$ cat src/rtl/rtc_pkg.sv
// rtc_pkg: shared widths, limits, time/alarm types and FSM states for the multi-alarm RTC
package rtc_pkg;
  localparam int HOURS_W = 5;
  localparam int MINS_W = 6;
  localparam logic [HOURS_W-1:0] MAX_HH = 5'd23;
  localparam logic [MINS_W-1:0] MAX_MS = 6'd59;
  typedef struct packed {
    logic [HOURS_W-1:0] hh;
    logic [MINS_W-1:0] mm;
    logic [MINS_W-1:0] ss;
  } rtc_time_t;
  typedef struct packed {
    rtc_time_t t;
    logic en;
  } alarm_t;
  typedef enum logic [1:0] {IDLE, RINGING, SNOOZED} state_e;
  function automatic logic time_ok(input rtc_time_t t);
    return t.hh <= MAX_HH && t.mm <= MAX_MS && t.ss <= MAX_MS;
  endfunction
endpackage

$ cat src/rtl/rtc_tick_gen.sv
// rtc_tick_gen: divides the system clock into a one-cycle 1 Hz enable pulse
module rtc_tick_gen #(
  parameter int CLK_HZ = 125000000
) (
  input  logic i_clk,
  input  logic i_reset_n,
  input  logic i_run,
  input  logic i_clear,
  output logic o_tick
);
  localparam int DIV_W = CLK_HZ > 1 ? $clog2(CLK_HZ) : 1;
  localparam logic [DIV_W-1:0] LAST = DIV_W'(CLK_HZ - 1);
  logic [DIV_W-1:0] r_cnt;
  assign o_tick = i_run && r_cnt == LAST;
  // divider counts only while running; clear restarts a full second
  always_ff @(posedge i_clk or negedge i_reset_n)
    if (!i_reset_n) r_cnt <= '0;
    else if (i_clear || o_tick) r_cnt <= '0;
    else if (i_run) r_cnt <= r_cnt + 1'b1;
endmodule

$ cat src/rtl/rtc_alarm_multi.sv
// rtc_alarm_multi: real-time clock with N alarm channels, ring timeout, snooze and 12/24 h display
module rtc_alarm_multi import rtc_pkg::*; #(
  parameter int CLK_HZ = 125000000,
  parameter int NUM_ALARMS = 4,
  parameter int RING_SECS = 60,
  parameter int SNOOZE_SECS = 300,
  localparam int AW = NUM_ALARMS > 1 ? $clog2(NUM_ALARMS) : 1
) (
  input  logic                  i_clk,
  input  logic                  i_reset_n,
  input  logic                  i_run,
  input  logic                  i_set_time,
  input  logic [4:0]            i_set_hh,
  input  logic [5:0]            i_set_mm,
  input  logic [5:0]            i_set_ss,
  input  logic                  i_alarm_wr,
  input  logic [AW-1:0]         i_alarm_sel,
  input  logic                  i_alarm_en_in,
  input  logic                  i_ack,
  input  logic                  i_snooze,
  input  logic                  i_mode_12h,
  output logic                  o_tick_1hz,
  output logic [4:0]            o_hours,
  output logic [5:0]            o_mins,
  output logic [5:0]            o_secs,
  output logic [4:0]            o_disp_hours,
  output logic                  o_pm,
  output logic                  o_buzzer,
  output logic [NUM_ALARMS-1:0] o_alarm_hit,
  output logic                  o_set_err
);
  localparam int RW = $clog2(RING_SECS + 1);
  localparam int SW = $clog2(SNOOZE_SECS + 1);
  rtc_time_t r_time, w_next, w_set;
  alarm_t r_alarm [NUM_ALARMS];
  state_e r_state, w_state;
  logic [RW-1:0] r_ring, w_ring;
  logic [SW-1:0] r_snz, w_snz;
  logic [NUM_ALARMS-1:0] r_hit, w_hit, w_match;
  logic w_tick, w_load, w_store, w_bad, w_hit_ev, w_s_wrap, w_m_wrap, r_buzzer, r_err;
  assign w_set = '{hh: i_set_hh, mm: i_set_mm, ss: i_set_ss};
  assign w_load = i_set_time && time_ok(w_set);
  assign w_store = i_alarm_wr && time_ok(w_set) && int'(i_alarm_sel) < NUM_ALARMS;
  assign w_bad = (i_set_time && !w_load) || (i_alarm_wr && !w_store);
  rtc_tick_gen #(.CLK_HZ(CLK_HZ)) u_tick (
    .i_clk(i_clk), .i_reset_n(i_reset_n), .i_run(i_run), .i_clear(w_load), .o_tick(w_tick)
  );
  assign w_s_wrap = r_time.ss == MAX_MS;
  assign w_m_wrap = r_time.mm == MAX_MS;
  // time value one second ahead, used both for the update and for alarm matching
  always_comb begin
    w_next.ss = w_s_wrap ? '0 : r_time.ss + 1'b1;
    w_next.mm = w_s_wrap ? (w_m_wrap ? '0 : r_time.mm + 1'b1) : r_time.mm;
    w_next.hh = (w_s_wrap && w_m_wrap) ? (r_time.hh == MAX_HH ? '0 : r_time.hh + 1'b1) : r_time.hh;
  end
  for (genvar g = 0; g < NUM_ALARMS; g++) begin : g_match
    assign w_match[g] = r_alarm[g].en && r_alarm[g].t == w_next;
  end
  // a load replaces the tick's time update, so it can never fire an alarm
  assign w_hit_ev = w_tick && !w_load && |w_match;
  // alarm FSM next state; ack dominates snooze, timeout and fresh matches
  always_comb begin
    w_state = r_state;
    w_ring = r_ring;
    w_snz = r_snz;
    w_hit = w_hit_ev ? r_hit | w_match : r_hit;
    case (r_state)
      IDLE: if (w_hit_ev) begin w_state = RINGING; w_ring = '0; end
      RINGING:
        if (i_ack) begin w_state = IDLE; w_hit = '0; end
        else if (i_snooze) begin w_state = SNOOZED; w_snz = '0; end
        else if (w_hit_ev) w_ring = '0;
        else if (w_tick) begin
          w_ring = r_ring + 1'b1;
          w_state = r_ring == RW'(RING_SECS - 1) ? IDLE : RINGING;
        end
      SNOOZED:
        if (i_ack) begin w_state = IDLE; w_hit = '0; end
        else if (w_hit_ev) begin w_state = RINGING; w_ring = '0; end
        else if (w_tick) begin
          w_snz = r_snz + 1'b1;
          w_state = r_snz == SW'(SNOOZE_SECS - 1) ? RINGING : SNOOZED;
          w_ring = r_snz == SW'(SNOOZE_SECS - 1) ? '0 : r_ring;
        end
      default: w_state = IDLE;
    endcase
  end
  // time, FSM, buzzer and error pulse registers
  always_ff @(posedge i_clk or negedge i_reset_n)
    if (!i_reset_n) begin
      r_time <= '0;
      r_state <= IDLE;
      r_ring <= '0;
      r_snz <= '0;
      r_hit <= '0;
      r_buzzer <= 1'b0;
      r_err <= 1'b0;
    end else begin
      r_time <= w_load ? w_set : w_tick ? w_next : r_time;
      r_state <= w_state;
      r_ring <= w_ring;
      r_snz <= w_snz;
      r_hit <= w_hit;
      r_buzzer <= w_state == RINGING;
      r_err <= w_bad;
    end
  // alarm channel storage
  always_ff @(posedge i_clk or negedge i_reset_n)
    if (!i_reset_n) begin
      for (int i = 0; i < NUM_ALARMS; i++) r_alarm[i] <= '0;
    end else if (w_store) r_alarm[i_alarm_sel] <= '{t: w_set, en: i_alarm_en_in};
  assign o_tick_1hz = w_tick;
  assign o_hours = r_time.hh;
  assign o_mins = r_time.mm;
  assign o_secs = r_time.ss;
  assign o_buzzer = r_buzzer;
  assign o_alarm_hit = r_hit;
  assign o_set_err = r_err;
  assign o_pm = r_time.hh >= 5'd12;
  assign o_disp_hours = !i_mode_12h ? r_time.hh : r_time.hh == 5'd0 ? 5'd12 :
                        r_time.hh > 5'd12 ? r_time.hh - 5'd12 : r_time.hh;
endmodule

$ cat config.mk
export PLATFORM = ihp-sg13g2
export DESIGN_NAME = rtc_alarm_multi
export DESIGN_NICKNAME = d
export VERILOG_FILES = /design/src/rtl/rtc_pkg.sv /design/src/rtl/rtc_tick_gen.sv /design/src/rtl/rtc_alarm_multi.sv
export SDC_FILE = /design/constraint.sdc
export NUM_CORES = 1
export LEC_CHECK = 0
export BUFFER_PORTS_ARGS = -buffer_cell sg13g2_buf_2
export CAP_MARGIN = 0
export CORE_ASPECT_RATIO = 0.9
export CORE_MARGIN = 20
export CORE_UTILIZATION = 67
export DETAILED_ROUTE_END_ITERATION = 12
export PLACE_DENSITY = 0.93
export SETUP_SLACK_MARGIN = 0.3
export SLEW_MARGIN = 25
export SYNTH_ARGS = -nofsm -noshare
export SYNTH_HDL_FRONTEND = slang
export SYNTH_SLANG_ARGS = --single-unit
$ cat constraint.sdc
create_clock -name i_clk -period 3.74 [get_ports i_clk]
set_input_delay 0.561 -clock i_clk [delete_from_list [all_inputs] [get_ports i_clk]]
set_output_delay 0.561 -clock i_clk [all_outputs]
set_load 0.03 [all_outputs]
---- Yosys cells after proc, flatten, opt, wreduce, memory -nomap -nowiden ----
Index checks and enable logic that the tools add are counted.
word-level totals
  memories ................................ 0
  bits in registers ....................... 139
  bits in latches ......................... 0
  output and inout port bits .............. 30
  logic and storage cells ................. 139
  input bits .............................. 28
  ROM bits ................................ 0
  RAM bits ................................ 0
operators by class
  add/sub/neg operators ................... 7
  equality and inequality tests ........... 23
  $lt $le $gt $ge ......................... 7
  shifts and indexed selects .............. 0
  bitwise operators ....................... 2
  div/mod/pow operators ................... 0
  reductions and logical operators ........ 29
  multiplexer cells ....................... 45
  multipliers ............................. 0
operators by type and width
  cell                     count
  $bwmux W72               1
  $mux W6                  12
  $eq A17 B17 Y1           4
  $mux W27                 2
  $mux W9                  5
  $demux W18 S2            1
  $mux W17                 2
  $add A27 B1 Y27 const B  1
  $eq A27 B27 Y1 const B   1
  $mux W5                  5
  $add A6 B1 Y6 const B    3
  $eq A6 B6 Y1 const B     3
  $mux W18                 1
  $mux W2                  9
  $pmux W6 S3              1
  $pmux W9 S2              1
  $logic_and A1 B1 Y1      15
  $le A6 B6 Y1 const B     2
  $mux W4                  3
  $ne A2 B2 Y1 const B     6
  $add A9 B1 Y9 const B    1
  $eq A9 B9 Y1 const B     1
  $reduce_and A8 Y1        1
  $ne A3 B2 Y1 const B     2
  25 further kinds         30

---- Logic depth before layout (Yosys ltp) ----
Gate-level depths: netlist of run 1.
  depth after elaboration ................. 12
  depth in mapped cells ................... 16
  mapped depth without buffers ............ 10

---- Hierarchy ----
Synthesis of run 1 repeated with hierarchy kept, for this count alone.
unflattened totals
  cell total of the unflattened synthesis .. 1,006
  area total of the unflattened synthesis .. 16,027.5 um2
modules (own cells, without submodules)
  module           seq. area each (um2)  cells an instance  area an instance (um2)  instances
  rtc_alarm_multi  5,437.8               853                13,383.9                1
  rtc_tick_gen     1,322.7               153                2,643.6                 1

---- Worst setup path after synthesis of run 1 ----
Ideal clock, no wire load.
  kind .................................... input -> register
  start point ............................. input i_run
  end point ............................... register u_tick.r_cnt[25]
  slack ................................... 1.490 ns
  stages .................................. 14
  required time ........................... 3.618 ns
  buffers on the path ..................... 4
  arrival ................................. 2.128 ns
  library setup time ...................... 0.122 ns
  cell sequence ........................... and4_1 buf_1 nand4_1 buf_2 nor3_2 and4_1 buf_2 and4_1 buf_2 and2_1 and2_1 nand2_1 xor2_1 nor2_1
on the way
  longest elaborated chain between the ends .. 3
  elaborated cells between the ends (all ways) .. 4
  classes of those cells .................. mux: 1; reduce/logical: 3
RTL lines
  element                                         line                   text
  from (decl)                                     rtc_alarm_multi.sv:11  input logic i_run,
  $logic_and A1 B1 Y1                             rtc_tick_gen.sv:14     assign o_tick = i_run && r_cnt == LAST;
  $logic_or A1 B1 Y1                              rtc_tick_gen.sv:18     else if (i_clear || o_tick) r_cnt <= '0;
  $mux W27 or $reduce_bool A2 Y1 (tied branches)  -
  to (signal assigned)                            rtc_tick_gen.sv:19     else if (i_run) r_cnt <= r_cnt + 1'b1;
  to (decl)                                       rtc_tick_gen.sv:13     logic [DIV_W-1:0] r_cnt;
Several ways; a longest one is shown, not always the timed one.
A chain may end at the register's enable or synchronous reset.

---- Final worst setup path of run 1 ----
  start point ............................. register r_time (netlist bit o_secs[3])
  end point ............................... register r_snz[6]
on the way
  longest elaborated chain between the ends .. 9
  elaborated cells between the ends (all ways) .. 18
  classes of those cells .................. add/sub: 1; eq/ne: 6; mux: 3; reduce/logical: 8
RTL lines
  element                                                line                    text
  from (decl)                                            rtc_alarm_multi.sv:34   rtc_time_t r_time, w_next, w_set;
  from (signal assigned)                                 rtc_alarm_multi.sv:99   r_time <= w_load ? w_set : w_tick ? w_next : r_time;
  branches (longest 5 deep; another with $add A6 B1 Y6)  -
  $reduce_or A4 Y1 (*)                                   rtc_alarm_multi.sv:60   assign w_hit_ev = w_tick && !w_load && |w_match;
  $logic_and A1 B1 Y1 (*)                                rtc_alarm_multi.sv:60
  $ne A2 B2 Y1 (no line) (*)                             -
  $reduce_and A6 Y1 (no line) (*)                        -
  to (signal assigned)                                   rtc_alarm_multi.sv:102  r_snz <= w_snz;
  to (decl)                                              rtc_alarm_multi.sv:38   logic [SW-1:0] r_snz, w_snz;
Every way passes the cells marked *.

==> results of run 1 <==
state kept, by name (all words and copies together), names as in the netlist:
register,cells
o_set_err,1
o_alarm_hit,4
u_tick.r_cnt,27
o_hours,5
o_mins,6
r_alarm,72
r_snz,9
r_state,2
o_secs,6
r_ring,6
layout make-up:
cell class                 count  area share (%)
multi-input combinational    813            47.7
sequential                   138            36.1
clock buffer                  49            8.04
timing repair buffer         141            6.02
inverter                      63            1.83
clock inverter                10           0.291
routing by layer:
metal | routed length [um] | part of all wire (%)
Metal2 | 17400 | 45
Metal3 | 17200 | 45
Metal4 | 3350 | 8.7
Metal5 | 368 | 0.96
cell usage in the layout, fill, tap and decap left out, types with 17 or more instances in the layout:
master	count
nor2_1	81
nor2b_1	23
buf_2	57
nand3_1	51
buf_8	33
nand4_1	35
and2_1	25
inv_1	73
buf_1	84
o21ai_1	79
nor4_1	24
a22oi_1	17
a221oi_1	17
xor2_1	32
nand2_1	88
a21o_1	19
nand3b_1	18
nor3_1	26
a21oi_1	58
nand2b_1	20
dfrbpq_1	138
mux2_1	81
xnor2_1	42
worst register-to-register path: cells and delay by family (launching register included):
family | cells | stage delay [ns]
muxes | 1 | 0.23
AOI/OAI and AO/OA | 2 | 0.23
DFF | 1 | 0.27
buffers and inverters | 3 | 0.61
and+or+nand+nor | 6 | 1.20
xor gates and xnor gates | 1 | 0.13
cell families (layout without fill, tap and decap cells):
| group | Yosys count | after routing |
|---|---|---|
| simple gates | 468 | 468 |
| compound gates | 190 | 190 |
| buf+inv | 166 | 263 |
| flops | 138 | 138 |
| mux | 81 | 81 |
| xor+xnor | 74 | 74 |
power groups by stage:
stage / logic (uW) / clock network (uW) / registers, uW
detailed placement: 880 / 0 / 2400
global route: 982 / 1900 / 2410
global placement: 856 / 0 / 2390
floorplan: 656 / 0 / 2360
finish: 927 / 1820 / 2400
CTS: 894 / 1820 / 2390
per-stage QoR:
| stage | hold WS (ns) | total power [uW] | setup slack [ns] | cell area, sq um |
|---|---|---|---|---|
| 6_report | 0.300 | 5140 | 0.962 | 18700 |
| 5_1_grt | 0.312 | 5290 | 0.838 | 18700 |
| 4_1_cts | 0.297 | 5110 | 1.07 | 18700 |
| 3_5_place_dp | 0.286 | 3280 | 0.990 | 17200 |
| 3_3_place_gp | 0.293 | 3250 | 1.07 | 17200 |
| 2_1_floorplan | 0.279 | 3020 | 1.49 | 17000 |
path summary, 6_finish.rpt:
kind                           startpoint        endpoint  slack (ns)
setup / recovery                o_secs[3]        r_snz[6]        0.96
hold / removal             o_alarm_hit[3]  o_alarm_hit[3]        0.30
setup reg to reg                o_secs[3]        r_snz[6]        0.96
hold reg to reg            o_alarm_hit[3]  o_alarm_hit[3]        0.30
max in group asynchronous       i_reset_n     r_alarm[22]        2.36
min in group asynchronous       i_reset_n       r_ring[5]        0.43
==> impl_metrics.toml, run 1 <==
[synthesis]
seq_area_frac_synth_pct = 39.9
synth_comb_area_leader = "simple AND/OR/NAND/NOR gates"
synth_xor_xnor_area_share_pct = 6.34
syn_nets = 1145
synth_cell_types = 34
synth.top_cell.area_share_pct = 39.9
ys_ff_latch = 138
synth_top_area_cell = "dfrbpq_1"
syn_area_sq_mm = 0.0170
synthMuxAreaShare_pct = 8.67
postSynthAreaPerCell_sq_um = 15.2
synth_compound_area_share_pct = 11.3
yosysMostFrequentCell = "dfrbpq_1"
syn_inst = 1117
ys.flop_type = "dfrbpq_1"
netlist_top_cells_count = "dfrbpq_1, nand2_1, mux2_1, nor2_1, o21ai_1"
yosysWarningCount = 1
synth.area.top_cells = "dfrbpq_1, mux2_1, o21ai_1"
yosys.area_share.simple_pct = 26.4

[global_route]
grt_antenna_before_repair = 0
grt_use_total_pct = 12.9
top_usage_layer = "Metal2"
gr-total-overflow = 0
grt.metal3_usage_pct = 20.8
grt_use_metal4_pct = 1.11
grt_pass1_wl_mm = 58.6
grt_use_metal2_pct = 30.5
grt_max_degree = 17
first_global_vias = 8514

[clocking]
cts-root-buf = "buf_8"
clock-sinks = 138
cts_buffers = 49
path_clk_slew_ns = 0.03
cts_tree = "built"
clock_latency_ns = 0.38
cts-resized-gates = 0
cts_max_level = 5
postCtsSetupRepairBufs = 0
holdBufCountCts = 0
clockBufferDepth = 3

[final_layout]
diodes = 0
seq_area_sq_mm = 0.00676
finalNetCount = 1234
fin_util_pct = 76.0
multi_input_area_sq_mm = 0.00893
stdcell_count = 1214
area_delta_synth_final_pct = 10.4
fill_cells = 994
drive_gt1_share_pct = 10.3

[routing]
route.detailed.drc = 0
vias = 8918
route.antenna.remaining_nets = 0
drtIter0Drc = 831
vias_per_cell = 7.35
wl_per_cell_um = 31.5
first_pass_iters = 5
routed_wl_mm = 38.3

[worst_setup_path]
crit_cells = 13
crit_chain = "nand4_1, buf_1, buf_1, nor4_2, mux2_1, xnor2_1, or4_1, nor4_2, nor4_2, o21ai_1, buf_1, or2_1, a22oi_1"
crit_path_end_kind = "register"
worstSetupPathType = "register to register"
crit_arrival_ns = 3.02
critPathTopFamily = "simple AND/OR/NAND/NOR gates"
critPathBufInv = 3
critPathRequiredTime_ns = 3.98
cp_slowest_stage_delay_ns = 0.29
reg2regPathDepth = 13
cp_max_fo = 8
crit_slowest_cell = "nand4_1"
start_kind = "register"

[power_and_ir_drop]
power_frac_comb_pct = 18.0
seqPwrFrac_pct = 46.6
p_sw_uw = 1230
internal_power_uw = 3910
vdd_drop_max_mv = 6.35
power.density_mw_per_mm2 = 275
power.leakage_uw = 0.508
power_frac_clock_pct = 35.4
switching_share_pct = 24.0

[outcome]
run_status = "complete, but fails checks"
violations = "max-fanout violations"

[placement]
finalWeightedCongestion = 0.649
dp_cells = 1155
numPortBuffers = 57
hpwlAfterDp_mm = 28.3

[floorplan]
dieArea_sq_mm = 0.0396
coreArea_sq_mm = 0.0246
start_util_pct = 68.8
taps = 0
die_w_um = 208
die-height_um = 191
ios = 58
rows = 39

[sta]
post-route-min-period_ns = 2.78
period_share_pct = 74.3
hold_violations = 0
slew_headroom_pct = 66.5
worst_slew_pin_slew_ns = 0.841
max_freq_ghz = 0.360
timing.clock.skew_ns = 0.0207
drv_fanout = 1
finalSetupViolCount = 0
rsz0062_at_grt = "no"
maxSlewViolCount = 0
finalSetupTns_ns = 0

[flow_run]
maxCapViolations = 0

[min_path]
hold_class = "register to register"
whs_path_depth = 2
Power figures use the tool's default switching activity.
==> run 2, diff against run 1 <==
- CORE_UTILIZATION: 67 -> 62
- PLACE_DENSITY: 0.93 -> 0.87
- clock period: 3.74 -> 2.7 ns (I/O delays scaled with it)
==> run 2 against run 1 <==
  * The flow still finishes with violations (max-fanout violations)
  * Die area up 6.4%
  * Utilization fell by 2.7 points
  * Cell count increased by 4.0%
  * Clock-buffer cell count unchanged
  * Worst setup slack worse by 0.68 ns
  * Global-route usage down 0.86 points
  * Hold slack worse by 0.080 ns
  * Via count is 2.8% higher
  * Non-clock buffer count rose by 49
  * Largest cell class unchanged
  * Largest power group unchanged
==> impl_metrics.toml, run 2 (synthesis results as in run 1) <==
[outcome]
run_status = "complete, but fails checks"
violations = "max-fanout violations"

[floorplan]
ios = 58
die_w_um = 214
coreArea_sq_mm = 0.0263
dieArea_sq_mm = 0.0422
die-height_um = 197
taps = 0
start_util_pct = 64.5
rows = 40

[routing]
drtIter0Drc = 871
route.detailed.drc = 0
vias = 9172
routed_wl_mm = 39.4
route.antenna.remaining_nets = 0
vias_per_cell = 7.26
wl_per_cell_um = 31.2
first_pass_iters = 5

[final_layout]
layout_commonest_cell = "dfrbpq_1"
largest-register = "r_alarm"
drive_gt1_share_pct = 13.1
area_delta_synth_final_pct = 13.6
reg.largest.list = "r_alarm x72, u_tick.r_cnt x27, r_snz x9"
most-common-layout-cells = "dfrbpq_1, buf_1, nand2_1"
largest_reg_flops = 72
finalNetCount = 1283
diodes = 0
design_area_sq_mm = 0.0193

[placement]
finalWeightedCongestion = 0.652
dpl_cell_area_sq_mm = 0.0172
hpwlAfterDp_mm = 29.1
numPortBuffers = 57

[sta]
max_freq_ghz = 0.414
post-route-min-period_ns = 2.42
worst_slew_pin_slew_ns = 0.568
finalSetupTns_ns = 0
hold_violations = 0
finalSetupViolCount = 0
maxSlewViolCount = 0
timing.clock.skew_ns = 0.0123
drv_fanout = 1
period_share_pct = 89.6
slew_headroom_pct = 77.3
rsz0062_at_grt = "yes"

[clocking]
cts_tree = "built"
cts-root-buf = "buf_8"
clock-sinks = 138
path_clk_slew_ns = 0.03
cts_buffers = 49
clock_latency_ns = 0.37
clockBufferDepth = 3
cts_max_level = 5

[worst_setup_path]
start_kind = "register"
crit_arrival_ns = 2.66
cp_max_fo = 7
critPathRequiredTime_ns = 2.94
crit_start = "o_mins[5]"
worstSetupPathType = "register to register"
reg2regPathDepth = 12
reg2reg_to = "r_ring[5]"
reg2reg_slack_ns = 0.28
crit_path_end_kind = "register"
reg2reg_from = "o_mins[5]"

[global_route]
grt_use_metal4_pct = 0.771
first_global_vias = 8444
grt_use_metal2_pct = 28.1
top_usage_layer = "Metal2"
grt.metal3_usage_pct = 20.1
gr-total-overflow = 0
grt_antenna_before_repair = 0
grt_use_total_pct = 12.0
grt_max_degree = 17
grt_pass1_wl_mm = 58.4

[min_path]
whs_endpoint = "r_state[1]"
hold_class = "primary input to register"
whs_path_depth = 2
worstHoldStart = "i_ack"

[power_and_ir_drop]
vdd_drop_max_mv = 4.08
power.density_mw_per_mm2 = 372
power.leakage_uw = 0.577

[flow_run]
maxCapViolations = 0
-- run 2: cell count changes in the layout (fill, tap and decap cells not counted), sizes merged --
cell,before,now
buf,190,239
-- run 2: through the flow --
step	hold WS (ns)	instances	utilization, %	worst slack, ns	total power [uW]
after floorplan	0.279	1117	-	0.589	4180
after global placement	0.309	1162	65.6	0.270	4510
after detailed placement	0.297	1162	65.6	0.178	4560
after CTS	0.203	1224	71.6	0.297	7090
after global routing	0.191	1263	73.3	0.229	7390
final	0.220	1263	73.3	0.282	7170
-- run 2: layout make-up --
cell class	instances	area, sq um
clock buffers	49	1500
clock inverters	10	54.4
fillers	1121	7010
inverters	63	343
multi-input cells	813	8970
flip-flops and latches	138	6770
repair buffers	190	1620
-- run 2: where the power goes --
| group | total, uW | internal, uW | switching [uW] |
|---|---|---|---|
| Clock | 2530 | 1770 | 764 |
| Combinational | 1320 | 555 | 761 |
| Sequential | 3320 | 3120 | 204 |
-- run 2: timing repair --
action | 4_1_cts | 5_1_grt
setup endpoints to repair | 13 | 16
resized for setup | 5 | 24
pin swaps | 5 | 28
hold endpoints to repair | 0 | 0
setup buffers | 3 | 39
hold buffers | 0 | 0
-- run 2: how the worst max path moves through the flow --
stage	end	slack (ns)	cells after the start
5_1_grt	r_snz[0]	0.23	13
3_3_place_gp	r_ring[5]	0.27	10
4_1_cts	r_snz[8]	0.30	14
6_report	r_ring[5]	0.28	12
2_1_floorplan	r_snz[3]	0.59	15
3_5_place_dp	r_snz[4]	0.18	14
-- run 2: worst max-delay path: stages, from the launching register on --
cell and delay, ns:
dfrbpq_1 0.26, nor2b_1 0.26, and3_1 0.20, buf_1 0.16
nand2_2 0.13, a221oi_1 0.24, nand4_1 0.22, or4_1 0.27
nand4_1 0.08, buf_4 0.12, a21oi_1 0.11, and2_1 0.11
a21o_1 0.13
-- run 2: per-layer routing --
layer	up-vias	wire (um)
Metal2	4165	17200
Metal5	-	305
Metal3	704	17700
Metal4	35	4140
Metal1	4268	-
